$ cat src/rtl/riego_pkg.sv
// Shared types and 50 MHz default constants for the watering controller.
package riego_pkg;

    typedef enum logic [1:0] {
        REPOSO  = 2'd0,
        REGANDO = 2'd1,
        PAUSA   = 2'd2
    } estado_e;

    localparam int unsigned DEB_CYCLES_DEF = 500_000;
    localparam int unsigned RIEGO_MAX_DEF  = 250_000_000;
    localparam int unsigned PAUSA_CYC_DEF  = 500_000_000;
    localparam int unsigned CNT_W_DEF      = 32;

endpackage

$ cat src/rtl/antirrebote.sv
// Two-flop synchroniser followed by a debouncer; with RIEGO_DEBOUNCE_EN undefined
// the debouncer is removed and the output is the synchronised value.
module antirrebote #(
    parameter int unsigned DEB_CYCLES = 500_000,
    parameter int unsigned CNT_W      = 32
) (
    input  logic clk,
    input  logic rst,
    input  logic din,
    output logic dout
);

    logic sync1_q, sync2_q;

    // NOTE: sequential state uses non-blocking assignments so every flop samples pre-edge values.
    always_ff @(posedge clk) begin
        if (rst) begin
            sync1_q <= 1'b0;
            sync2_q <= 1'b0;
        end else begin
            sync1_q <= din;
            sync2_q <= sync1_q;
        end
    end

`ifdef RIEGO_DEBOUNCE_EN
    localparam logic [CNT_W-1:0] DEB_LAST = CNT_W'(DEB_CYCLES - 1);

    logic             held_q, held_d;
    logic [CNT_W-1:0] cnt_q, cnt_d;

    always_comb begin
        // NOTE: defaults first so no path leaves a signal unassigned (no latch).
        held_d = held_q;
        cnt_d  = '0;
        if (sync2_q != held_q) begin
            if (cnt_q == DEB_LAST) begin
                held_d = sync2_q;
            end else begin
                cnt_d = cnt_q + 1'b1;
            end
        end
    end

    always_ff @(posedge clk) begin
        if (rst) begin
            held_q <= 1'b0;
            cnt_q  <= '0;
        end else begin
            held_q <= held_d;
            cnt_q  <= cnt_d;
        end
    end

    assign dout = held_q;
`else
    assign dout = sync2_q;
`endif

endmodule

$ cat src/rtl/control_riego.sv
// Watering controller: conditions the three sensor inputs and runs the pump FSM
// (run-time limit plus soak pause). Debouncing is enabled by RIEGO_DEBOUNCE_EN.
module control_riego
    import riego_pkg::*;
#(
    parameter int unsigned DEB_CYCLES = DEB_CYCLES_DEF,
    parameter int unsigned RIEGO_MAX  = RIEGO_MAX_DEF,
    parameter int unsigned PAUSA_CYC  = PAUSA_CYC_DEF,
    parameter int unsigned CNT_W      = CNT_W_DEF
) (
    input  logic       clk,
    input  logic       rst,
    input  logic       humedad_raw,
    input  logic       lowLevel_raw,
    input  logic       highLevel_raw,
    input  logic       MODbomba,
    output logic       regar,
    output logic       lowLevel,
    output logic       highLevel,
    output logic       bomba,
    output logic [1:0] estado
);

    localparam logic [CNT_W-1:0] RIEGO_LAST = CNT_W'(RIEGO_MAX - 1);
    localparam logic [CNT_W-1:0] PAUSA_LAST = CNT_W'(PAUSA_CYC - 1);

    antirrebote #(.DEB_CYCLES(DEB_CYCLES), .CNT_W(CNT_W)) u_deb_humedad (
        .clk(clk), .rst(rst), .din(humedad_raw), .dout(regar)
    );
    antirrebote #(.DEB_CYCLES(DEB_CYCLES), .CNT_W(CNT_W)) u_deb_low (
        .clk(clk), .rst(rst), .din(lowLevel_raw), .dout(lowLevel)
    );
    antirrebote #(.DEB_CYCLES(DEB_CYCLES), .CNT_W(CNT_W)) u_deb_high (
        .clk(clk), .rst(rst), .din(highLevel_raw), .dout(highLevel)
    );

    estado_e          estado_q, estado_d;
    logic [CNT_W-1:0] timer_q, timer_d;
    logic             bomba_q, bomba_d;
    logic             arrancar, abortar;

    assign arrancar = regar && MODbomba && lowLevel;
    assign abortar  = !regar || !lowLevel || !MODbomba || highLevel;

    always_comb begin
        estado_d = estado_q;
        timer_d  = timer_q + 1'b1;
        case (estado_q)
            REPOSO: begin
                timer_d = '0;
                if (arrancar) estado_d = REGANDO;
            end
            REGANDO: begin
                // Timeout and abort share one exit; the cause is not recorded.
                if (timer_q == RIEGO_LAST || abortar) begin
                    estado_d = PAUSA;
                    timer_d  = '0;
                end
            end
            PAUSA: begin
                if (timer_q == PAUSA_LAST) begin
                    estado_d = REPOSO;
                    timer_d  = '0;
                end
            end
            default: begin
                estado_d = REPOSO;
                timer_d  = '0;
            end
        endcase
        bomba_d = (estado_d == REGANDO);
    end

    always_ff @(posedge clk) begin
        if (rst) begin
            estado_q <= REPOSO;
            timer_q  <= '0;
            bomba_q  <= 1'b0;
        end else begin
            estado_q <= estado_d;
            timer_q  <= timer_d;
            bomba_q  <= bomba_d;
        end
    end

    assign bomba  = bomba_q;
    assign estado = estado_q;

endmodule

$ cat config.mk
export PLATFORM = asap7
export DESIGN_NAME = control_riego
export DESIGN_NICKNAME = d
export VERILOG_FILES = /design/src/rtl/riego_pkg.sv /design/src/rtl/antirrebote.sv /design/src/rtl/control_riego.sv
export SDC_FILE = /design/constraint.sdc
export NUM_CORES = 1
export LEC_CHECK = 0
export CORE_ASPECT_RATIO = 1.2
export CORE_MARGIN = 1
export CORE_UTILIZATION = 62
export CORNER = TC
export CTS_CLUSTER_DIAMETER = 40
export DETAILED_ROUTE_END_ITERATION = 12
export DONT_BUFFER_PORTS = 1
export PLACE_DENSITY = 0.84
export SLEW_MARGIN = 10
export SYNTH_ARGS = -nofsm -noshare
export SYNTH_HDL_FRONTEND = slang
export SYNTH_HIERARCHICAL = 1
export SYNTH_MINIMUM_KEEP_SIZE = 0
export SYNTH_SLANG_ARGS = --single-unit
$ cat constraint.sdc
# times in ps, capacitances in fF
create_clock -name clk -period 400 [get_ports clk]
set_input_delay 40 -clock clk [delete_from_list [all_inputs] [get_ports clk]]
set_output_delay 40 -clock clk [all_outputs]
set_load 1 [all_outputs]
# After elaboration in Yosys (flattened, before gate mapping)
# Cells that the tools add are included.
[classes] addsub=1 eq_ne=5 mux=7 n_reduce_logical=10
[ops] operator="2-to-1 mux 32 bit" n=2
[ops] operator="one-hot mux 32 bit (2 select lines)" n=1
[ops] operator="adder 32 x 1 -> 32 bit, second input constant" n=1
[ops] operator="== test 32 x 28 -> 1 bit, second input constant" n=1
[ops] operator="== test 32 x 29 -> 1 bit, second input constant" n=1
[ops] operator="2-to-1 mux 2 bit" n=3
[ops] operator="one-hot mux 2 bit (3 select lines)" n=1
[ops] operator="== test 2 x 1 -> 1 bit, second input constant" n=2
[ops] operator="logical OR 1 bit" n=4
[ops] operator="zero test 1 bit" n=3
[ops] operator="== test 2 bit, second input constant" n=1
[ops] operator="logical AND 1 bit" n=2
[ops] operator="zero test 2 bit" n=1
[totals] reg_bits=41 inputBits=6 out_inout_bits=6 wordCells=32

# Depth between registers and ports, before layout
# Gate-level depths: netlist of the first run.
[depth] depth_word=8 mapped_depth=8 depth_no_buf=7

# Cells and area by module
# Netlist of the first run, hierarchy kept.
[modules_own_cells] mod="control_riego" instances=1 cells_per_inst=180 area_per_inst_um2=23.678 seq_area_each_um2=9.914
[modules_own_cells] mod="antirrebote" instances=3 cells_per_inst=6 area_per_inst_um2=0.919 seq_area_each_um2=0.583

# Worst setup path before layout of the first run
# No wires, ideal clock.
[synth_timing] path_type="reg-to-reg" from="register timer_q[0]" to="register timer_q[31]" setup_ps=17.2 t_arrival_ps=328.0 required_time_ps=382.8 slack_ps=54.9 path_stages_with_launch=8 n_path_buf=1 synth_period_minus_slack_ps=345.1 path_cell_list="DFFHQNx1 > OR5x1 > OR5x1 > BUFx3 > OR3x1 > OR4x1 > XOR2x2 > AND2x2"
[synth_between] elab_chain_len=4 word_cells_on_any_way=7 classes_between="add/sub: 1; eq/ne: 2; mux: 3; reduce/logical: 1"
[synth_rtl] item="start: declaration" line_no="control_riego.sv:38" source="logic [CNT_W-1:0] timer_q, timer_d;"
[synth_rtl] item="start signal: assignment" line_no="control_riego.sv:81" source="timer_q <= timer_d;"
[synth_rtl] item="branches (longest 3 deep; another with adder 32 x 1 -> 32 bit)"
[synth_rtl] item="one-hot mux 32 bit (2 select lines) (*)" line_no="control_riego.sv:48" source="case (estado_q)"
# Every way passes the cells marked *.
# A chain may end at the register's enable or synchronous reset.

# Worst setup path in the final report of the first run
[layout_timing] from="register timer_q[1]" to="register timer_q[31]"
# The elaborated chain is that of the path after synthesis.

==> metrics.md, run 1 <==
| Metric | Value |
|---|---|
| Slew Limit Fails | `0` |
| Ratio of cells with drive above 1 in the final layout | `0.275` |
| # diodes | `0` |
| Setup Viol. Count Final | `0` |
| Crit path max fanout | `7` |
| Fin Setup TNS | `0 ps` |
| Endpoint class of the critical path | `flop` |
| Worst Max-Slew Pin Slew | `76.5 ps` |
| Port Buffers | `0` |
| Switching portion of total power | `0.206` |
| Worst Path Arrival | `406 ps` |
| Die area | `72.8 um^2` |
| Hold endpoint | `estado[1]$_SDFF_PP0_` |
| Clk root buf | `BUFx2` |
| Syn Nets | `204` |
| Pint | `0.000146 W` |
| Synth Register Bits | `40` |
| Filler instances | `198` |
| Hold depth | `2` |
| F_max | `2750 MHz` |
| Vias in the first global route | `1643` |
| Clock power frac | `0.334` |
| Area Overhead vs Synth | `10.0%` |
| CP Cell Sequence | `OR5x1 > OR5x1 > OR3x1 > OR4x1 > XOR2x2 > AND2x2` |
| Hold WC Path Type | `input pin to flop` |
| Core area | `41.3 um^2` |
| Cell accounting for the most synthesized area | `DFFHQNx1` |
| R2r startpoint | `timer_q[1]$_SDFF_PP0_` |
| Placed Cells | `249` |
| Most frequent cell after synthesis | `DFFHQNx1` |
| CTS tree | `done` |
| I/O pin cnt | `12` |
| HPWL after detailed placement | `322 um` |
| Synth unique cells | `27` |
| CP required | `442 ps` |
| Yosys warns | `35` |
| Reg2reg end | `timer_q[31]$_SDFF_PP0_` |
| Largest net degree at the start of global routing | `17` |
| Slew margin rel. | `0.761` |
| Min Tclk post-route | `364 ps` |
| GRT Util Overall | `0.0756` |
| Final Hold Viols | `0` |
| Initial DRT Pass Iterations | `2` |
| Unrepaired setup endpoints after global routing | `false` |
| DP Area | `27.9 um^2` |
| Pwr Density | `6310 nW/um^2` |
| Vias per inst | `6.56` |
| Reg2reg setup slack | `36 ps` |
| Status | `finished, final reports clean` |
| Minimum hold slack | `8.98 ps` |
| Top cell type's share of synthesized area | `0.441` |
| Multi-input gate area | `13.3 um^2` |
| Reg area | `11.7 um^2` |
| Synthesized area | `26.4 um^2` |
| Sw power | `0.0000378 W` |
| LEAKAGE | `25.9 nW` |
| Post-Synthesis Cells | `198` |
| H-tree depth | `2` |
| Die width | `7.96 um` |
| Fin cells | `263` |
| WL/cell | `1.61 um` |
| Vias | `1726` |
| # rows | `26` |
| DR iter-0 viols | `49` |
| Cell area after layout | `29.1 um^2` |
| Critical path type | `flop to flop` |
| CTS clk-pin slew, worst paths | `34 ps` |
| Main synth FF type | `DFFHQNx1` |
| Worst skew pair latency | `53 ps` |
| Period utilization | `0.910` |
| Seq/Total Area, Yosys | `0.441` |
| Most used cell along the critical path | `OR5x1` |
| Post-synth ARST share | `0` |
| Critical Path Source Type | `flop` |
| Post-route ant nets | `0` |
| Die Height | `9.15 um` |
| Worst Clk Skew | `4.90 ps` |
| Seq pwr share | `0.645` |
| CTS Buf Count | `5` |
| Synth area leaders | `DFFHQNx1 (44%), AND3x1 (6.3%), NAND2x1 (4.3%), OR3x1 (4.3%), AND4x1 (4.2%)` |
| Commonest cells in the netlist | `DFFHQNx1 (40), AND3x1 (19), INVx1 (19)` |
| VDD IR max | `4640 uV` |
| DRT Wirelength | `424 um` |
| Global route overflow | `0` |
| Combinational power share | `0.021` |
| Hold wc startpoint | `rst` |
| Clock Sink Count | `40` |
| Max_cap viols | `0` |
| Initial Util | `0.640` |
| # DRC | `0` |
| R2R depth | `6` |
| Routability Congestion | `0.517` |
| # Post-CTS Setup Buffers | `0` |
| Final nets | `217` |
| Clk buf depth | `2` |
| First-pass GRT wire length | `705 um` |
| Syn_area_per_cell | `0.134 um^2` |
| Slowest stage delay, CP | `73 ps` |
| CP max-delay cell | `DFFHQNx1` |
## metal layers
metal,global-route usage,vias to the layer above,part of all wire,routed length [um]
M7,0,-,0,0
M2,0.151,939,0.35,147
M6,0,0,0,0
M5,0.0187,0,0.019,8
M4,0.0293,8,0.073,31
M1,-,701,-,-
M3,0.165,78,0.56,236
## per-stage QoR
step	util	setup slack, ps	total power (W)
6_report	0.704	35.9	0.000183
5_1_grt	0.704	26.5	0.000188
4_1_cts	0.699	36.4	0.000183
3_5_place_dp	0.676	39.6	0.000126
3_3_place_gp	0.676	48.2	0.000126
2_1_floorplan	-	54.9	0.000125
## power groups by stage
| stage | combinational, W | sequential, W | clock [W] |
|---|---|---|---|
| CTS | 0.00000343 | 0.000118 | 0.0000618 |
| detailed placement | 0.00000215 | 0.000124 | 0 |
| floorplan | 0.00000196 | 0.000124 | 0 |
| global route | 0.00000407 | 0.000118 | 0.0000657 |
| finish | 0.00000393 | 0.000118 | 0.0000612 |
| global placement | 0.00000207 | 0.000124 | 0 |
## layout by cell type, fill, tap and decap left out, types with 2 or more instances in the layout
cell type  count
AND2x2        12
AND2x4         3
AND3x1        19
AND4x1        11
AO21x1         4
AOI21x1        4
BUFx2         13
BUFx3          5
DFFHQNx1      40
INVx1         19
INVx2          3
NAND2x1       13
NOR2x1         6
NOR3x1         2
OA211x2        2
OAI21x1        8
OR2x2          9
OR3x1         13
OR4x1          7
OR5x1          4
XNOR2x2        3
XOR2x2         5
## area by class of cell
| type | count | share of cell area |
|---|---|---|
| clock buffer | 7 | 0.0221 |
| inverter | 22 | 0.0346 |
| multi-input combinational | 130 | 0.458 |
| sequential | 40 | 0.401 |
| tap | 52 | 0.0521 |
| timing repair buffer | 12 | 0.0326 |
## flip-flops by register name, summed over array words and instances, names as in the netlist
register	cells
timer_q	32
estado	2
u_deb_high/dout	1
u_deb_high/sync1_q	1
u_deb_humedad/dout	1
u_deb_humedad/sync1_q	1
u_deb_low/dout	1
u_deb_low/sync1_q	1
## how the worst max path moves through the flow
stage	from	to	slack, ps	depth (start not counted)
3_3_place_gp	timer_q[1]$_SDFF_PP0_	timer_q[31]$_SDFF_PP0_	48	6
5_1_grt	timer_q[1]$_SDFF_PP0_	timer_q[31]$_SDFF_PP0_	27	6
3_5_place_dp	timer_q[1]$_SDFF_PP0_	timer_q[31]$_SDFF_PP0_	40	6
6_report	timer_q[1]$_SDFF_PP0_	timer_q[31]$_SDFF_PP0_	36	6
4_1_cts	timer_q[1]$_SDFF_PP0_	timer_q[31]$_SDFF_PP0_	36	6
2_1_floorplan	timer_q[0]$_SDFF_PP0_	timer_q[31]$_SDFF_PP0_	55	7
## worst max-delay path: cells and delay by family, from the launching register on
family	cells	cell delay (ps)
AND/OR/NAND/NOR	5	245
flip-flops	1	73
XOR/XNOR	1	34
## cells by family after synthesis
| family | share of synthesized area |
|---|---|
| AOI/OAI and AO/OA | 0.0866 |
| buffers and inverters | 0.0552 |
| and+or+nand+nor | 0.368 |
| DFF | 0.441 |
| xor gates and xnor gates | 0.0485 |
## timing repair
item	4_1_cts	5_1_grt
resized for setup	0	0
hold endpoints to repair	8	3
hold buffers	4	3
Note: power is estimated with default switching activity, not from simulation.
==> inputs of run 2 (changes only) <==
Settings changed: SYNTH_HIERARCHICAL 1 to default, SYNTH_MINIMUM_KEEP_SIZE 0 to default.
==> run 2 against run 1 <==
Compared with the run above:
- sequential share of layout area is 0.42 points lower
- synthesized cell count fell by 2.0%
- critical path depth stayed put
- die area rose by 0.39%
- core utilization is 0.094 points higher
- count of clock-buffer cells in the layout did not move
- wire length down 4.0%
- setup slack gained 10 ps
- first-iteration DRC count fell by 59%
- largest cell class unchanged
==> metrics.md, run 2 <==
| Metric | Value |
|---|---|
| Post-synth ARST share | `0 (unchanged)` |
| Clock Sink Count | `40 (unchanged)` |
| VDD IR max | `1910 uV (was 4640 uV)` |
| Initial DRT Pass Iterations | `2 (unchanged)` |
| CTS Buf Count | `5 (unchanged)` |
| Worst skew pair latency | `55 ps (was 53 ps)` |
| Top cell type's share of synthesized area | `0.439 (was 0.441)` |
| DR iter-0 viols | `20 (was 49)` |
| Worst Path Arrival | `397 ps (was 406 ps)` |
| Crit path max fanout | `12 (was 7)` |
| Die area | `73.1 um^2 (was 72.8 um^2)` |
| Number of flip-flops under the largest register name | `32 (unchanged)` |
| Largest family of logic cells by synthesized area | `simple AND/OR/NAND/NOR gates (unchanged)` |
| CP required | `443 ps (was 442 ps)` |
| Clk root buf | `BUFx2 (unchanged)` |
| Max_cap viols | `0 (unchanged)` |
| Post-synthesis simple-gate area fraction | `0.338 (was 0.368)` |
| Seq/Total Area, Yosys | `0.439 (was 0.441)` |
| Most common cell after layout, fill and taps aside | `DFFHQNx1 (unchanged)` |
| Routability Congestion | `0.507 (was 0.517)` |
| Final nets | `210 (was 217)` |
| Critical Path Source Type | `flop (unchanged)` |
| Port Buffers | `0 (unchanged)` |
| Post-route ant nets | `0 (unchanged)` |
| Unrepaired setup endpoints after global routing | `false (unchanged)` |
| Synth area leaders | `DFFHQNx1 (44%), AND4x1 (8.1%), XOR2x2 (6.6%), AND3x1 (6.6%), OAI21x1 (4.4%) (was DFFHQNx1 (44%), AND3x1 (6.3%), NAND2x1 (4.3%), OR3x1 (4.3%), AND4x1 (4.2%))` |
| Post-Synthesis Cells | `194 (was 198)` |
| Largest net degree at the start of global routing | `33 (was 17)` |
| F_max | `2830 MHz (was 2750 MHz)` |
| Synth Register Bits | `40 (unchanged)` |
| Vias in the first global route | `1664 (was 1643)` |
| Most flop-heavy register | `timer_q (unchanged)` |
| Vias per inst | `6.65 (was 6.56)` |
| Slew margin rel. | `0.685 (was 0.761)` |
| Die Height | `9.17 um (was 9.15 um)` |
| Period utilization | `0.885 (was 0.910)` |
| Complex-gate fraction of the synthesized area | `0.0719 (was 0.0866)` |
| CTS tree | `done (unchanged)` |
| Vias | `1708 (was 1726)` |
| Cell accounting for the most synthesized area | `DFFHQNx1 (unchanged)` |
| Slowest stage delay, CP | `74 ps (was 73 ps)` |
| Core area | `41.7 um^2 (was 41.3 um^2)` |
| First-pass GRT wire length | `681 um (was 705 um)` |
| Area Overhead vs Synth | `10.6% (was 10.0%)` |
| Endpoint class of the critical path | `flop (unchanged)` |
| Commonest cells in the netlist | `DFFHQNx1 (40), AND4x1 (21), AND3x1 (20) (was DFFHQNx1 (40), AND3x1 (19), INVx1 (19))` |
| HPWL after detailed placement | `297 um (was 322 um)` |
| Pwr Density | `7170 nW/um^2 (was 6310 nW/um^2)` |
| Die width | `7.98 um (was 7.96 um)` |
| Final Hold Viols | `0 (unchanged)` |
| Fin Setup TNS | `0 ps (unchanged)` |
| Min Tclk post-route | `354 ps (was 364 ps)` |
| Most frequent cell after synthesis | `DFFHQNx1 (unchanged)` |
| GRT Util Overall | `0.0736 (was 0.0756)` |
| Setup Viol. Count Final | `0 (unchanged)` |
| CTS clk-pin slew, worst paths | `39 ps (was 34 ps)` |
| # rows | `26 (unchanged)` |
| Worst Clk Skew | `5.87 ps (was 4.90 ps)` |
| Synthesized area | `26.6 um^2 (was 26.4 um^2)` |
| WL/cell | `1.58 um (was 1.61 um)` |
| Most frequent cells in the layout | `DFFHQNx1 (40), AND4x1 (21), AND3x1 (20) (was DFFHQNx1 (40), INVx1 (19), AND3x1 (19))` |
| I/O pin cnt | `12 (unchanged)` |
| Syn Nets | `200 (was 204)` |
| Xor/xnor share of the synthesized area | `0.0966 (was 0.0485)` |
| H-tree depth | `2 (unchanged)` |
| Synth unique cells | `23 (was 27)` |
| Slew Limit Fails | `0 (unchanged)` |
| Adder-Cell Fraction of Synth Area | `0 (unchanged)` |
| CP max-delay cell | `DFFHQNx1 (unchanged)` |
| Syn_area_per_cell | `0.137 um^2 (was 0.134 um^2)` |
| Fin cells | `257 (was 263)` |
| Hold WC Path Type | `input pin to flop (unchanged)` |
| Worst Max-Slew Pin Slew | `101 ps (was 76.5 ps)` |
| CP Cell Sequence | `OR5x1 > OR4x1 > OR3x1 > OR2x2 > XOR2x2 > AND3x1 (was OR5x1 > OR5x1 > OR3x1 > OR4x1 > XOR2x2 > AND2x2)` |
| LEAKAGE | `26.0 nW (was 25.9 nW)` |
| # DRC | `0 (unchanged)` |
| Main synth FF type | `DFFHQNx1 (unchanged)` |
| Global route overflow | `0 (unchanged)` |
| Critical path type | `flop to flop (unchanged)` |
| Status | `finished, final reports clean (unchanged)` |
| Initial Util | `0.637 (was 0.640)` |
| Clk buf depth | `2 (unchanged)` |
| Ratio of cells with drive above 1 in the final layout | `0.249 (was 0.275)` |
| Post-CTS sizing | `0 (unchanged)` |
| # diodes | `0 (unchanged)` |
| Yosys warns | `1 (was 35)` |
| DRT Wirelength | `407 um (was 424 um)` |
| Placed Cells | `239 (was 249)` |
-- run 2: cell count changes after synthesis, moves of 3 or more --
cell,before,now
AND4x1,11,21
AND2x2,12,5
NAND2x1,13,7
NOR2x1,6,12
XOR2x2,5,11
INVx1,19,16
INVx2,3,0
-- run 2: worst paths after layout --
kind | startpoint | endpoint | slack (ps) | cells past startpoint
setup reg to reg | timer_q[0]$_SDFF_PP0_ | timer_q[31]$_SDFF_PP0_ | 46 | 6
hold / removal | rst | u_deb_humedad.dout$_SDFF_PP0_ | 11 | 3
hold reg to reg | u_deb_high.sync1_q$_SDFF_PP0_ | u_deb_high.dout$_SDFF_PP0_ | 49 | 1
setup / recovery | timer_q[0]$_SDFF_PP0_ | timer_q[31]$_SDFF_PP0_ | 46 | 6
-- run 2: logic make-up (layout without fill, tap and decap cells) --
kind of cell,count (synthesis),in the layout
xor+xnor,16,16
flops,40,40
compound gates,17,17
simple gates,96,96
buf+inv,25,36
-- run 2: what timing repair did --
item                                    CTS  global route
endpoints found under the setup margin    0             0
endpoints found under the hold margin     8             0
hold buffers                              9             0
setup buffers                             0             0
-- run 2: area by class of cell --
class / instances / area (um^2)
repair buffers: 12 / 0.977
flip-flops and latches: 40 / 11.7
clock inverters: 1 / 0.0729
well taps: 52 / 1.52
multi-input cells: 129 / 13.5
fillers: 201 / 12.3
inverters: 16 / 0.700
clock buffers: 7 / 1.01
-- run 2: critical path, delay by kind of cell (launching register included) --
family        cells  cell delay [ps]
xor+xnor          1               33
flops             1               74
simple gates      5              233
-- run 2: through the flow --
| step | utilization | area, um^2 | setup slack (ps) | power [W] | hold WS [ps] |
|---|---|---|---|---|---|
| final | 0.705 | 29.4 | 46.1 | 0.000211 | 10.7 |
| after global routing | 0.705 | 29.4 | 37.0 | 0.000215 | 6.94 |
| after CTS | 0.701 | 29.2 | 45.1 | 0.000211 | 9.13 |
| after detailed placement | 0.660 | 27.5 | 48.9 | 0.000125 | 37.0 |
| after global placement | 0.660 | 27.5 | 55.6 | 0.000125 | 36.2 |
| after floorplan | - | 26.6 | 58.6 | 0.000125 | 35.5 |
-- run 2: per-layer routing --
layer / global-route usage / routed length, um / up-vias
M1: - / - / 694
M2: 0.138 / 138 / 933
M3: 0.163 / 229 / 65
M4: 0.0275 / 27 / 16
M5: 0.0264 / 12 / 0
M6: 0 / 0 / 0
M7: 0 / 0 / -
-- run 2: where the power goes --
part	internal [W]	switching (W)
Sequential	0.000118	0.000000376
Combinational	0.00000184	0.00000162
Clock	0.0000489	0.0000401
